## src/rtl/mpfe_mem_init_pkg.sv

```systemverilog
// Shared types for the MPFE post-reset memory clear sequencer.
// Latency: n/a (types and constants only).
// Backpressure: n/a.
package mpfe_mem_init_pkg;

  localparam int AVM_BURST_W = 7;

  typedef enum logic [1:0] {
    IDLE  = 2'd0,
    WRITE = 2'd1,
    DONE  = 2'd2
  } init_state_t;

endpackage

```

## src/rtl/mpfe_mem_init.sv

```systemverilog
// Clears NUM_WORDS of external memory to FILL with Avalon-MM bursts, then raises init_done.
// Latency: write starts one cycle after reset release; done NUM_WORDS+1 cycles after first write, plus stalls.
// Backpressure: avm_waitrequest freezes all outputs; no timeout.
module mpfe_mem_init
  import mpfe_mem_init_pkg::*;
#(
  parameter int                ADDR_W    = 26,
  parameter int                DATA_W    = 256,
  parameter int                BURST_LEN = 8,
  parameter int                NUM_WORDS = 2**26,
  parameter logic [DATA_W-1:0] FILL      = '0
) (
  input  logic                   bus_clk,
  input  logic                   mpfe_reset,
  input  logic                   init_start,
  output logic                   init_done,
  output logic                   init_busy,
  output logic [ADDR_W-1:0]      avm_address,
  output logic                   avm_write,
  output logic [DATA_W-1:0]      avm_writedata,
  output logic [DATA_W/8-1:0]    avm_byteenable,
  output logic [AVM_BURST_W-1:0] avm_burstcount,
  input  logic                   avm_waitrequest
);

  localparam int BCNT_W = (BURST_LEN > 1) ? $clog2(BURST_LEN) : 1;
  localparam logic [BCNT_W-1:0] LAST_BEAT = BCNT_W'(BURST_LEN - 1);
  localparam logic [ADDR_W:0]   LAST_WORD = (ADDR_W + 1)'(NUM_WORDS - 1);
  localparam logic [ADDR_W:0]   ALL_WORDS = (ADDR_W + 1)'(NUM_WORDS);

  init_state_t       state;
  logic [BCNT_W-1:0] beat_cnt;
  logic [ADDR_W:0]   word_cnt;
  logic              beat_acc;

  assign avm_writedata  = FILL;
  assign avm_byteenable = '1;
  assign avm_burstcount = AVM_BURST_W'(BURST_LEN);
  assign beat_acc       = avm_write & ~avm_waitrequest;

  always_ff @(posedge bus_clk) begin
    if (mpfe_reset) begin
      state       <= IDLE;
      init_done   <= 1'b0;
      init_busy   <= 1'b0;
      avm_write   <= 1'b0;
      avm_address <= '0;
      beat_cnt    <= '0;
      word_cnt    <= '0;
    end else begin
      case (state)
        IDLE: begin
          state     <= WRITE;
          init_busy <= 1'b1;
          avm_write <= 1'b1;
        end
        WRITE: begin
          // The final beat drops avm_write first; DONE follows one cycle later.
          if (word_cnt == ALL_WORDS) begin
            state     <= DONE;
            init_busy <= 1'b0;
            init_done <= 1'b1;
          end else if (beat_acc) begin
            word_cnt <= word_cnt + 1'b1;
            if (word_cnt == LAST_WORD) begin
              avm_write <= 1'b0;
              beat_cnt  <= '0;
            end else if (beat_cnt == LAST_BEAT) begin
              beat_cnt    <= '0;
              avm_address <= avm_address + ADDR_W'(BURST_LEN);
            end else begin
              beat_cnt <= beat_cnt + 1'b1;
            end
          end
        end
        DONE: begin
          if (init_start) begin
            state       <= WRITE;
            init_done   <= 1'b0;
            init_busy   <= 1'b1;
            avm_write   <= 1'b1;
            avm_address <= '0;
            beat_cnt    <= '0;
            word_cnt    <= '0;
          end
        end
        default: state <= IDLE;
      endcase
    end
  end

endmodule

```

## config.mk

```make
export PLATFORM = ihp-sg13g2
export DESIGN_NAME = mpfe_mem_init
export DESIGN_NICKNAME = d
export VERILOG_FILES = /design/src/rtl/mpfe_mem_init_pkg.sv /design/src/rtl/mpfe_mem_init.sv
export SDC_FILE = /design/constraint.sdc
export NUM_CORES = 1
export LEC_CHECK = 0
export BUFFER_PORTS_ARGS = -buffer_cell sg13g2_buf_4
export CAP_MARGIN = 15
export CORE_MARGIN = 22
export CORE_UTILIZATION = 42
export CTS_CLUSTER_DIAMETER = 150
export DETAILED_ROUTE_END_ITERATION = 12
export PLACE_DENSITY_LB_ADDON = 0.08
export SLEW_MARGIN = 20
export SYNTH_ARGS = -nofsm -noshare
export SYNTH_HDL_FRONTEND = slang
export SYNTH_SLANG_ARGS = --single-unit
```

## constraint.sdc

```tcl
create_clock -name bus_clk -period 1.4 [get_ports bus_clk]
set_input_delay 0.07 -clock bus_clk [delete_from_list [all_inputs] [get_ports bus_clk]]
set_output_delay 0.07 -clock bus_clk [all_outputs]
set_load 0.05 [all_outputs]
```

After elaboration in Yosys (flattened, before gate mapping)
Cells that the tools add are included.
- logic and storage cells: 62
- register bits: 61
- input port bits: 4
- output and inout bits: 324
- muxes and demuxes: 29
- equality and inequality tests: 12
- reduce and logical (&&, ||, !) cells: 9
- add/subtract/negate cells: 3
- bitwise logic cells: 2
- operators by type and width (operator ; count):
    $mux 26 ; 5
    $mux 27 ; 3
    $pmux 27 s2 ; 1
    $pmux 26 s2 ; 1
    $add 27x1->27 const B ; 1
    $eq 27x26->1 const B ; 1
    $eq 27x27->1 const B ; 1
    $add 26x4->26 const B ; 1
    $mux 3 ; 5
    $ne 2x2->1 const B ; 7
    $mux 1 ; 7
    $pmux 1 s3 ; 2
    $pmux 2 s3 ; 1
    $pmux 3 s2 ; 1
    $reduce_and 3->1 ; 2
    $reduce_and 6->1 ; 1
    $reduce_and 5->1 ; 1
    $mux 2 ; 2
    $reduce_and 4->1 ; 1
    $add 3x1->3 const B ; 1
    $eq 3x3->1 const B ; 1
    $reduce_bool 3->1 ; 1
    $eq 2x1->1 const B ; 1
    $eq 2x2->1 const B ; 1
    6 further kinds ; 6

Logic depth before layout (Yosys ltp)
Gate-level depths: netlist of run 1.
- depth in word-level cells: 6
- mapped depth: 10
- gate-level depth less buffers: 6

Worst setup path after synthesis of run 1
No wires, ideal clock.
- path type: reg2reg
- from: reg avm_address[3]
- to: reg avm_address[25]
- arrival time: 1.462 ns
- required time: 1.278 ns
- setup time: 0.122 ns
- stages on the path, launching flop included: 9
- setup slack: -0.184 ns
- period minus slack after synthesis: 1.584 ns
- buffers on the path: 2
- path through: dfrbpq_1 buf_8 nand4_1 buf_2 nor4_2 and3_1 nand4_1 nor2_1 mux2_1
- word-level cells in the longest chain between the ends: 6
- RTL lines (item ; line ; text):
    start, declared ; mpfe_mem_init.sv:18 ; output logic [ADDR_W-1:0] avm_address,
    start signal, assigned ; mpfe_mem_init.sv:70 ; avm_address <= avm_address + ADDR_W'(BURST_LEN);
    $add 26x4->26 ; mpfe_mem_init.sv:70 ;
    $mux 26 ; mpfe_mem_init.sv:68 ; end else if (beat_cnt == LAST_BEAT) begin
    $mux 26 ; mpfe_mem_init.sv:65 ; if (word_cnt == LAST_WORD) begin
    $mux 26 ; mpfe_mem_init.sv:63 ; end else if (beat_acc) begin
    $mux 26 ; mpfe_mem_init.sv:59 ; if (word_cnt == ALL_WORDS) begin
    $pmux 26 s2 ; mpfe_mem_init.sv:51 ; case (state)
Every way passes these cells. The select of a mux whose other input is x is not followed.
A chain may end at the register's enable or synchronous reset.

Final worst setup path of run 1
- from: reg word_cnt[17]
- to: reg avm_address[23]
- word-level cells in the longest chain between the ends: 3
- elaborated cells between the ends (all ways): 5
- those cells by class: eq/ne: 4; reduce/logical: 1
- RTL lines (item ; line ; text):
    start, declared ; mpfe_mem_init.sv:33 ; logic [ADDR_W:0] word_cnt;
    start signal, assigned ; mpfe_mem_init.sv:64 ; word_cnt <= word_cnt + 1'b1;
    $eq 27x26->1 or $eq 27x27->1 (tied branches) ; mpfe_mem_init.sv:65, mpfe_mem_init.sv:59 ;
    $ne 2x2->1 (no line) ; - ;
    $reduce_and 6->1 (no line) * ; - ;
Mark *: on every way between the ends. The rest lies on a longest branch, timed or not.

==> impl_metrics.json, run 1 <==
{
  "worstReg2RegEnd": "avm_address[23]$_SDFFE_PP0P_",
  "yosys_warnings": 1,
  "required_ns": 1.58,
  "antennaDiodeCount": 0,
  "drc": 0,
  "yosysUniqueCellTypes": 36,
  "viasPerCell": 4.51,
  "switching_power_uw": 1610,
  "area_growth_pct": 30.2,
  "core_sq_um": 20800,
  "end_kind": "register",
  "ys_seq_elements": 58,
  "antenna_found_initial": 0,
  "start_util": 0.427,
  "port-buffer-count": 29,
  "fin_ws_ns": -0.0290,
  "cp_slowest_cell": "nor4_2",
  "pre_cts_ws_ns": -0.113,
  "clock-sinks": 58,
  "p_per_area_nw_per_um2": 493,
  "critPathMaxFanout": 8,
  "critPathMaxStageDelay_ns": 0.20,
  "netSwitchingFraction": 0.282,
  "syn-cell-area_sq_um": 8890,
  "rsz0062_at_grt": "true",
  "power_frac_comb": 0.170,
  "synth.yosys.seq_area_share": 0.320,
  "layout_common_cells": "265 x tielo, 91 x tiehi, 87 x buf_1, 40 x a21oi_1",
  "grtUsagemetal4": 0.00162,
  "taps": 0,
  "period_needed_ns": 1.43,
  "fmax_mhz": 700,
  "hpwl_um": 20000,
  "r2r_slack_ns": -0.03,
  "violations": "fanout limit, setup timing",
  "drv_fanout": 1,
  "grt-ovfl-total": 0,
  "leakagePower_uw": 0.632,
  "fp.dieH_um": 189,
  "drt_first_iter_violations": 222,
  "setup_violations": 6,
  "status": "complete, but fails checks",
  "gp_congestion": 0.660,
  "holdPathEnd": "state[0]$_SDFFE_PP0P_",
  "r2r_cells": 9,
  "hp-class": "in2reg",
  "grt_usage": 0.0872,
  "layout_commonest_cell": "tielo",
  "power_frac_seq": 0.396,
  "grt_pass1_vias": 4432,
  "ant_nets": 0,
  "tightest_slew_ns": 0.305,
  "rows": 38,
  "startpoint_type": "register",
  "path_class": "reg2reg",
  "r2r_start": "word_cnt[17]$_SDFFE_PP0P_",
  "wl_um": 24000,
  "cts-root-buf": "buf_8",
  "layout-drive-gt1-share": 0.152,
  "path_clk_slew_ns": 0.03,
  "pin_count": 328,
  "worstHoldPathCells": 4,
  "crit_chain": "buf_2 > nand4_1 > nor4_2 > nand4_1 > buf_2 > and4_2 > buf_8 > and4_1 > mux2_1",
  "netlist_instances": 745,
  "clock_skew_ns": 0.00566,
  "hold_viol": 0,
  "p_clk_frac": 0.434,
  "internal-power_uw": 4100,
  "critPathBufInv": 3,
  "grt_max_degree": 17,
  "die_w_um": 189,
  "drv_slew": 0,
  "cts_tree": "done",
  "cap_violations": 0,
  "use_metal2": 0.201,
  "peakVddDrop_uv": 8960,
  "vias": 4256,
  "cp_top_family": "simple AND/OR/NAND/NOR gates",
  "clock_path_buffers": 2,
  "cp.arrival_ns": 1.61,
  "wl_per_cell_um": 25.5,
  "min_from": "init_start",
  "syn_avg_cell_area_sq_um": 11.9,
  "h-tree-depth": 4,
  "dr.pass1.iters": 4,
  "utilization": 0.556,
  "numCtsBuffers": 17,
  "relSlewSlack": 0.878,
  "grt_pass1_wl_um": 34100,
  "clk_latency_ns": 0.30,
  "use_metal3": 0.151,
  "grt-busiest-layer": "Metal2",
  "final_nets": 934,
  "fin_crit_sh": 1.02,
  "floorplan.die_area_sq_um": 35900
}
[power by group through the flow]
stage,Clock [uW],Sequential [uW],Combinational [uW]
2_1_floorplan,0,2280,999
3_3_place_gp,0,2280,885
3_5_place_dp,0,2280,885
4_1_cts,2520,2260,890
5_1_grt,2610,2260,1010
6_report,2480,2260,967
[stage by stage]
| stage | area [sq um] | hold WS [ns] | TNS [ns] | std cells | total power (uW) |
|---|---|---|---|---|---|
| floorplan | 11500 | 0.210 | -0.0791 | 1099 | 3280 |
| finish | 11600 | 0.0379 | -0.107 | 943 | 5700 |
| detailed placement | 10100 | 0.293 | -2.25 | 886 | 3160 |
| global placement | 10100 | 0.283 | -1.77 | 886 | 3160 |
| global route | 11600 | 0.0232 | -2.28 | 943 | 5880 |
| CTS | 11200 | 0.0174 | 0 | 925 | 5670 |
[worst min-delay path: stages]
cell	delay, ns
buf_4	0.07
nand2_1	0.04
o21ai_1	0.05
and2_1	0.07
[cells by family after synthesis]
family	after synthesis	synth area share
simple gates	211	0.238
flops	58	0.320
other cells	2	0.00163
mux	6	0.0122
compound gates	84	0.0892
xor+xnor	13	0.0212
buf+inv	371	0.318
[synth_stat cells, drive strengths merged]
library cell  count  share of area
buf             338           0.30
dfrbpq           58           0.32
nor2             43          0.035
a21oi            41          0.042
o21ai            36          0.037
nand4            33          0.040
inv              31          0.019
nor4             26          0.037
nand2            20          0.017
and2             19          0.019
nand3            19          0.019
nor3             13          0.015
or4              12          0.020
xnor2            12          0.020
nand3b            8          0.011
mux2              6          0.012
and4              5         0.0082
a221oi            4         0.0065
and3              4         0.0057
nand2b            3         0.0031
nor2b             3         0.0031
a21o              2         0.0029
dlygate4sd2       2         0.0033
or3               2         0.0029
a22oi             1         0.0012
or2               1         0.0010
tiehi             1        0.00082
tielo             1        0.00082
xor2              1         0.0016
[flip-flops by register name (all words and copies together) (netlist names)]
name and count:
word_cnt 27, avm_address 23, beat_cnt 3, state 2, avm_write 1, init_busy 1
init_done 1
[metal layers]
metal,vias to the layer above,wire length [um],share of wire
Metal3,84,12100,0.50
Metal5,-,0,0
Metal4,0,452,0.019
Metal1,2263,-,-
Metal2,1909,11500,0.48
[area by class of cell]
class	count	area [sq um]
flip-flops and latches	58	2880
repair buffers	152	1700
multi-input cells	314	3390
clock inverters	6	32.7
clock buffers	26	815
tie cells	356	2580
inverters	31	169
fillers	1203	9250
[worst max-delay path by stage]
stage | from | to | slack [ns] | depth (start not counted)
after global routing | word_cnt[17]$_SDFFE_PP0P_ | avm_address[9]$_SDFFE_PP0P_ | -0.11 | 10
after detailed placement | word_cnt[19]$_SDFFE_PP0P_ | avm_address[18]$_SDFFE_PP0P_ | -0.11 | 8
after floorplan | avm_address[3]$_SDFFE_PP0P_ | avm_address[25]$_SDFFE_PP0P_ | -0.08 | 8
final | word_cnt[17]$_SDFFE_PP0P_ | avm_address[23]$_SDFFE_PP0P_ | -0.03 | 9
after global placement | word_cnt[19]$_SDFFE_PP0P_ | avm_address[18]$_SDFFE_PP0P_ | -0.09 | 8
after CTS | word_cnt[11]$_SDFFE_PP0P_ | word_cnt[25]$_SDFFE_PP0P_ | 0.0001 | 8
[repair_timing]
| item | 4_1_cts | 5_1_grt |
|---|---|---|
| hold endpoints to repair | 1 | 0 |
| pin swaps | 7 | 36 |
| setup endpoints to repair | 42 | 55 |
| hold buffers | 1 | 0 |
| resized for setup | 15 | 51 |
| setup buffers | 6 | 18 |
Note: power is estimated with default switching activity, not from simulation.
==> run 2, diff against run 1 <==
Settings changed: ABC_AREA set to 1, CORE_UTILIZATION 42 to 41, SETUP_SLACK_MARGIN set to 0.3, SKIP_CTS_REPAIR_TIMING set to 1.
==> run 2 against run 1 <==
- register-to-register slack worse by 0.38 ns
- sequential power hardly changed
- critical path type unchanged
- the flow still finishes with violations (fanout limit, setup timing)
- area after synthesis is 9.7% lower
- largest power group unchanged
- largest cell class unchanged
- clock power hardly changed
- first-iteration DRC count is 22% lower
==> impl_metrics.json, run 2 <==
{
  "numCtsBuffers": 17,
  "relSlewSlack": 0.908,
  "utilization": 0.596,
  "antennaDiodeCount": 0,
  "pre_cts_ws_ns": -0.398,
  "ys_seq_elements": 58,
  "wl_um": 22100,
  "layout-drive-gt1-share": 0.211,
  "dp_cells": 901,
  "syn_avg_cell_area_sq_um": 11.2,
  "yosys-top-cells-count": "305 x buf_1, 62 x nor2_1, 58 x dfrbpq_1",
  "critPathMaxFanout": 7,
  "crit_chain": "nand2_2 > nor2_2 > nand2_2 > nor2_2 > nand4_1 > nor3_2 > nand4_1 > nor3_2 > nand3_1 > nand2_2 > nand2_2 > nand2_2 > buf_8 > nor2_1 > nor2_1 > nor2_2",
  "synth.yosys.seq_area_share": 0.354,
  "r2r_slack_ns": -0.41,
  "cp_slowest_cell": "dfrbpq_2",
  "drv_slew": 0,
  "cts-root-buf": "buf_8",
  "netlist_instances": 718,
  "final_nets": 946,
  "setup_violations": 54,
  "fin_crit_sh": 1.29,
  "startpoint_type": "register",
  "vias": 3797,
  "p_per_area_nw_per_um2": 506,
  "hpwl_um": 18700,
  "grt_usage": 0.0818,
  "grt_pass1_wl_um": 30400,
  "end_kind": "register",
  "ant_nets": 0,
  "grt_pass1_vias": 3896,
  "rsz0062_at_grt": "true",
  "port-buffer-count": 29,
  "core_sq_um": 19000,
  "layout_commonest_cell": "tielo",
  "cts_tree": "done",
  "tightest_slew_ns": 0.231,
  "hold_viol": 0,
  "h-tree-depth": 4,
  "regMostFlops": "word_cnt",
  "grt-ovfl-total": 0,
  "yosys_warnings": 1,
  "clock-sinks": 58,
  "yosysTopAreaCell": "dfrbpq_1",
  "drv_fanout": 1,
  "pin_count": 328,
  "instances_no_fill": 953,
  "required_ns": 1.57,
  "layout_common_cells": "265 x tielo, 106 x buf_1, 91 x tiehi, 57 x inv_1, 48 x dfrbpq_1",
  "violations": "fanout limit, setup timing",
  "clock_path_buffers": 2,
  "wl_per_cell_um": 23.2,
  "hp-class": "in2reg",
  "status": "complete, but fails checks",
  "floorplan.die_area_sq_um": 33800,
  "die_w_um": 184,
  "fp.dieH_um": 184,
  "clk_latency_ns": 0.29,
  "path_class": "reg2reg",
  "synthTopCellsByArea": "dfrbpq_1 35%, buf_1 28%, nor2_1 5.6%, a21oi_1 5.4%, nand2_1 5.0%",
  "reg_top3": "word_cnt: 27 flops, avm_address: 23 flops, beat_cnt: 3 flops",
  "drc": 0,
  "taps": 0,
  "path_clk_slew_ns": 0.03,
  "rows": 36,
  "leakagePower_uw": 0.531,
  "fmax_mhz": 552,
  "cap_violations": 0,
  "antenna_found_initial": 0,
  "dr.pass1.iters": 4,
  "fin_ws_ns": -0.413,
  "critPathMaxStageDelay_ns": 0.20,
  "drt_first_iter_violations": 173,
  "gp_congestion": 0.604,
  "yosysMostFrequentCell": "buf_1",
  "period_needed_ns": 1.81,
  "crit_top_cell": "nand2_2",
  "viasPerCell": 3.98,
  "start_util": 0.422,
  "yosysUniqueCellTypes": 29,
  "grt_max_degree": 17,
  "synthFlopType": "dfrbpq_1",
  "synth.top_cell.area_share": 0.354,
  "largest_reg_flops": 27,
  "clock_skew_ns": 0.00436,
  "syn-cell-area_sq_um": 8030,
  "cp.arrival_ns": 1.99,
  "peakVddDrop_uv": 8540,
  "area_growth_pct": 41.0
}
## run 2: changes by cell type in the layout (fill, tap and decap cells not counted), sizes merged, moves of 13 or more
cell / before / now
nor4: 26 / 5
and2: 19 / 2
nor2: 43 / 67
o21ai: 36 / 23
nand4: 33 / 10
inv: 37 / 62
nand2: 20 / 61
## run 2: critical path: cells and delay by family (launching register included)
| kind | cells | cell delay, ns |
|---|---|---|
| DFF | 1 | 0.20 |
| and+or+nand+nor | 15 | 1.37 |
| buffers and inverters | 1 | 0.12 |
## run 2: cell families (layout without fill, tap and decap cells)
group,after synthesis,in the layout,synth area share
compound gates,79,79,0.0936
flops,58,58,0.354
simple gates,213,213,0.226
buf+inv,366,247,0.324
other cells,2,356,0.00181
## run 2: path summary, 6_finish.rpt
path,start,to,cells past startpoint
setup / recovery,word_cnt[1]$_SDFFE_PP0P_,avm_address[24]$_SDFFE_PP0P_,16
hold / removal,init_start,state[1]$_SDFFE_PP0P_,4
setup reg to reg,word_cnt[1]$_SDFFE_PP0P_,avm_address[24]$_SDFFE_PP0P_,16
hold reg to reg,init_done$_SDFFE_PP0P_,init_done$_SDFFE_PP0P_,2
## run 2: cell type report
class / instances / area [sq um]
fill: 1087 / 7690
multi-input combinational: 292 / 3000
timing repair buffer: 161 / 1730
tie: 356 / 2580
inverter: 56 / 318
sequential: 58 / 2860
clock buffer: 24 / 800
clock inverter: 6 / 32.7
## run 2: metal layers
metal | wire, um | up-vias | part of all wire | global-route usage
Metal4 | 159 | 0 | 0.0072 | 0
Metal2 | 13400 | 1613 | 0.61 | 0.222
Metal5 | 0 | - | 0 | 0
Metal3 | 8510 | 44 | 0.38 | 0.117
Metal1 | - | 2140 | - | -
## run 2: metrics by stage
| stage | power, uW | hold WS, ns | instance area [sq um] | setup TNS, ns |
|---|---|---|---|---|
| after floorplan | 3310 | 0.207 | 10800 | -8.06 |
| after global placement | 3200 | 0.252 | 9750 | -11.73 |
| after detailed placement | 3200 | 0.252 | 9750 | -13.39 |
| after CTS | 5670 | -0.0624 | 10600 | -14.02 |
| after global routing | 5910 | 0.0580 | 11300 | -21.30 |
| final | 5730 | 0.0385 | 11300 | -14.66 |
## run 2: power breakdown
group          switching [uW]  internal [uW]
combinational             939           70.1
clock                     681           1770
sequential               5.94           2260
total                    1630           4110
==> run 3, diff against run 2 <==
Settings changed: CORE_UTILIZATION 41 to 30.
==> run 3 against run 2 <==
- the flow still finishes with violations (fanout limit, setup timing)
- power about the same
- routed wire length is 2.7% higher
- non-clock buffer count grew 5
- fmax shrank 3.0%
- critical path depth did not move
- sequential power about the same
- register-to-register slack got worse by 0.06 ns
- sequential cell count unchanged
- critical endpoint unchanged
- largest cell class unchanged
- largest power group unchanged
==> impl_metrics.json, run 3 (synthesis results as in run 2) <==
{
  "status": "complete, but fails checks",
  "violations": "fanout limit, setup timing",
  "vias": 3802,
  "numCtsBuffers": 17,
  "clock-sinks": 58,
  "rows": 43,
  "peakVddDrop_uv": 11700,
  "fmax_mhz": 535,
  "drv_slew": 0,
  "layout_commonest_cell": "tielo",
  "layout_common_cells": "265 x tielo, 116 x buf_1, 91 x tiehi, 56 x inv_1, 43 x dfrbpq_1",
  "period_needed_ns": 1.87,
  "fp.dieH_um": 208,
  "clock_path_buffers": 2,
  "wl_metal2_um": 13000,
  "netSwitchingFraction": 0.283,
  "cp.arrival_ns": 2.05,
  "dp_cells": 906,
  "hpwl_um": 19300,
  "drt_first_iter_violations": 148,
  "setup_violations": 54,
  "startpoint_type": "register",
  "wl_um": 22700,
  "wl_per_cell_um": 23.7,
  "final_nets": 951,
  "p_clk_frac": 0.428,
  "ant_nets": 0,
  "path_clk_slew_ns": 0.03,
  "grt_usage": 0.0647,
  "core_sq_um": 26500,
  "viasPerCell": 3.96,
  "dpl_cell_area_sq_um": 9790,
  "cts-root-buf": "buf_8",
  "switching_power_uw": 1620,
  "p_per_area_nw_per_um2": 511,
  "required_ns": 1.58,
  "crit_top_cell": "nand2_2",
  "grt_max_degree": 17,
  "grt-ovfl-total": 0,
  "use_metal3": 0.103,
  "grtUsagemetal4": 0,
  "drc": 0,
  "hp-class": "in2reg",
  "use_metal2": 0.163,
  "floorplan.die_area_sq_um": 43100,
  "regMostFlops": "word_cnt",
  "clk_latency_ns": 0.30,
  "reg_top3": "word_cnt: 27 flops, avm_address: 23 flops, beat_cnt: 3 flops",
  "tightest_slew_ns": 0.214,
  "dr.pass1.iters": 4,
  "largest_reg_flops": 27,
  "drv_fanout": 1,
  "antennaDiodeCount": 0,
  "power.total_uw": 5730,
  "power_frac_seq": 0.396,
  "port-buffer-count": 29,
  "start_util": 0.303,
  "instances_no_fill": 959,
  "setup_tns_ns": -15.49,
  "rsz0062_at_grt": "true",
  "grt-busiest-layer": "Metal2",
  "critPathMaxStageDelay_ns": 0.18,
  "internal-power_uw": 4110,
  "cts_tree": "done",
  "layout-drive-gt1-share": 0.205,
  "antenna_found_initial": 0,
  "grt_pass1_vias": 3955,
  "hold_viol": 0,
  "taps": 0,
  "gp_congestion": 0.690,
  "area_growth_pct": 39.9,
  "crit_chain": "nand2_2 > nor2_2 > nand2_2 > nor2_2 > nand4_1 > nor3_2 > nand4_1 > nor3_2 > nand3_1 > nand2_2 > nand2_2 > nand2_2 > buf_1 > nor2_1 > nor2_1 > nor2_2",
  "cp_slowest_cell": "dfrbpq_2",
  "grt_pass1_wl_um": 30300,
  "end_kind": "register",
  "cap_violations": 0,
  "path_class": "reg2reg",
  "leakagePower_uw": 1.00,
  "h-tree-depth": 4,
  "fin_ws_ns": -0.469,
  "pin_count": 328,
  "dr_wl_metal3_um": 9600,
  "clock_skew_ns": 0.0126,
  "fin_area_sq_um": 11200,
  "relSlewSlack": 0.915,
  "die_w_um": 208,
  "critPathMaxFanout": 6,
  "fin_crit_sh": 1.34,
  "dr_wl_metal4_um": 133,
  "power_frac_comb": 0.176
}
run 3: critical path, delay by kind of cell, from the launching register on:
family	cells	cell delay, ns
buffers and inverters	1	0.12
DFF	1	0.18
and+or+nand+nor	15	1.44
run 3: routing by layer:
| metal | vias to the layer above | share of wire |
|---|---|---|
| Metal1 | 2147 | - |
| Metal2 | 1621 | 0.57 |
| Metal3 | 34 | 0.42 |
| Metal4 | 0 | 0.0059 |
| Metal5 | - | 0 |
run 3: power by group through the flow:
stage / registers [uW] / logic [uW] / clock network (uW)
2_1_floorplan: 2300 / 1010 / 0
3_3_place_gp: 2290 / 915 / 0
3_5_place_dp: 2290 / 916 / 0
4_1_cts: 2270 / 917 / 2520
5_1_grt: 2270 / 1060 / 2610
6_report: 2270 / 1010 / 2460
run 3: path summary, 6_finish.rpt:
path	startpoint	endpoint	slack (ns)	cells past startpoint
setup reg to reg	word_cnt[2]$_SDFFE_PP0P_	avm_address[24]$_SDFFE_PP0P_	-0.47	16
setup / recovery	word_cnt[2]$_SDFFE_PP0P_	avm_address[24]$_SDFFE_PP0P_	-0.47	16
hold reg to reg	init_done$_SDFFE_PP0P_	init_done$_SDFFE_PP0P_	0.30	2
hold / removal	init_start	state[1]$_SDFFE_PP0P_	0.04	4
run 3: cell type report:
| type | count | area, sq um |
|---|---|---|
| fill | 1682 | 15300 |
| multi-input combinational | 292 | 2980 |
| sequential | 58 | 2870 |
| tie | 356 | 2580 |
| timing repair buffer | 166 | 1640 |
| clock buffer | 25 | 807 |
| inverter | 56 | 319 |
| clock inverter | 6 | 32.7 |
run 3: metrics by stage:
step | hold slack, ns | setup WS [ns] | utilization
2_1_floorplan | 0.207 | -0.478 | -
3_3_place_gp | 0.254 | -0.403 | 0.369
3_5_place_dp | 0.262 | -0.421 | 0.369
4_1_cts | -0.0624 | -0.435 | 0.401
5_1_grt | 0.00607 | -0.645 | 0.423
6_report | 0.0399 | -0.469 | 0.423
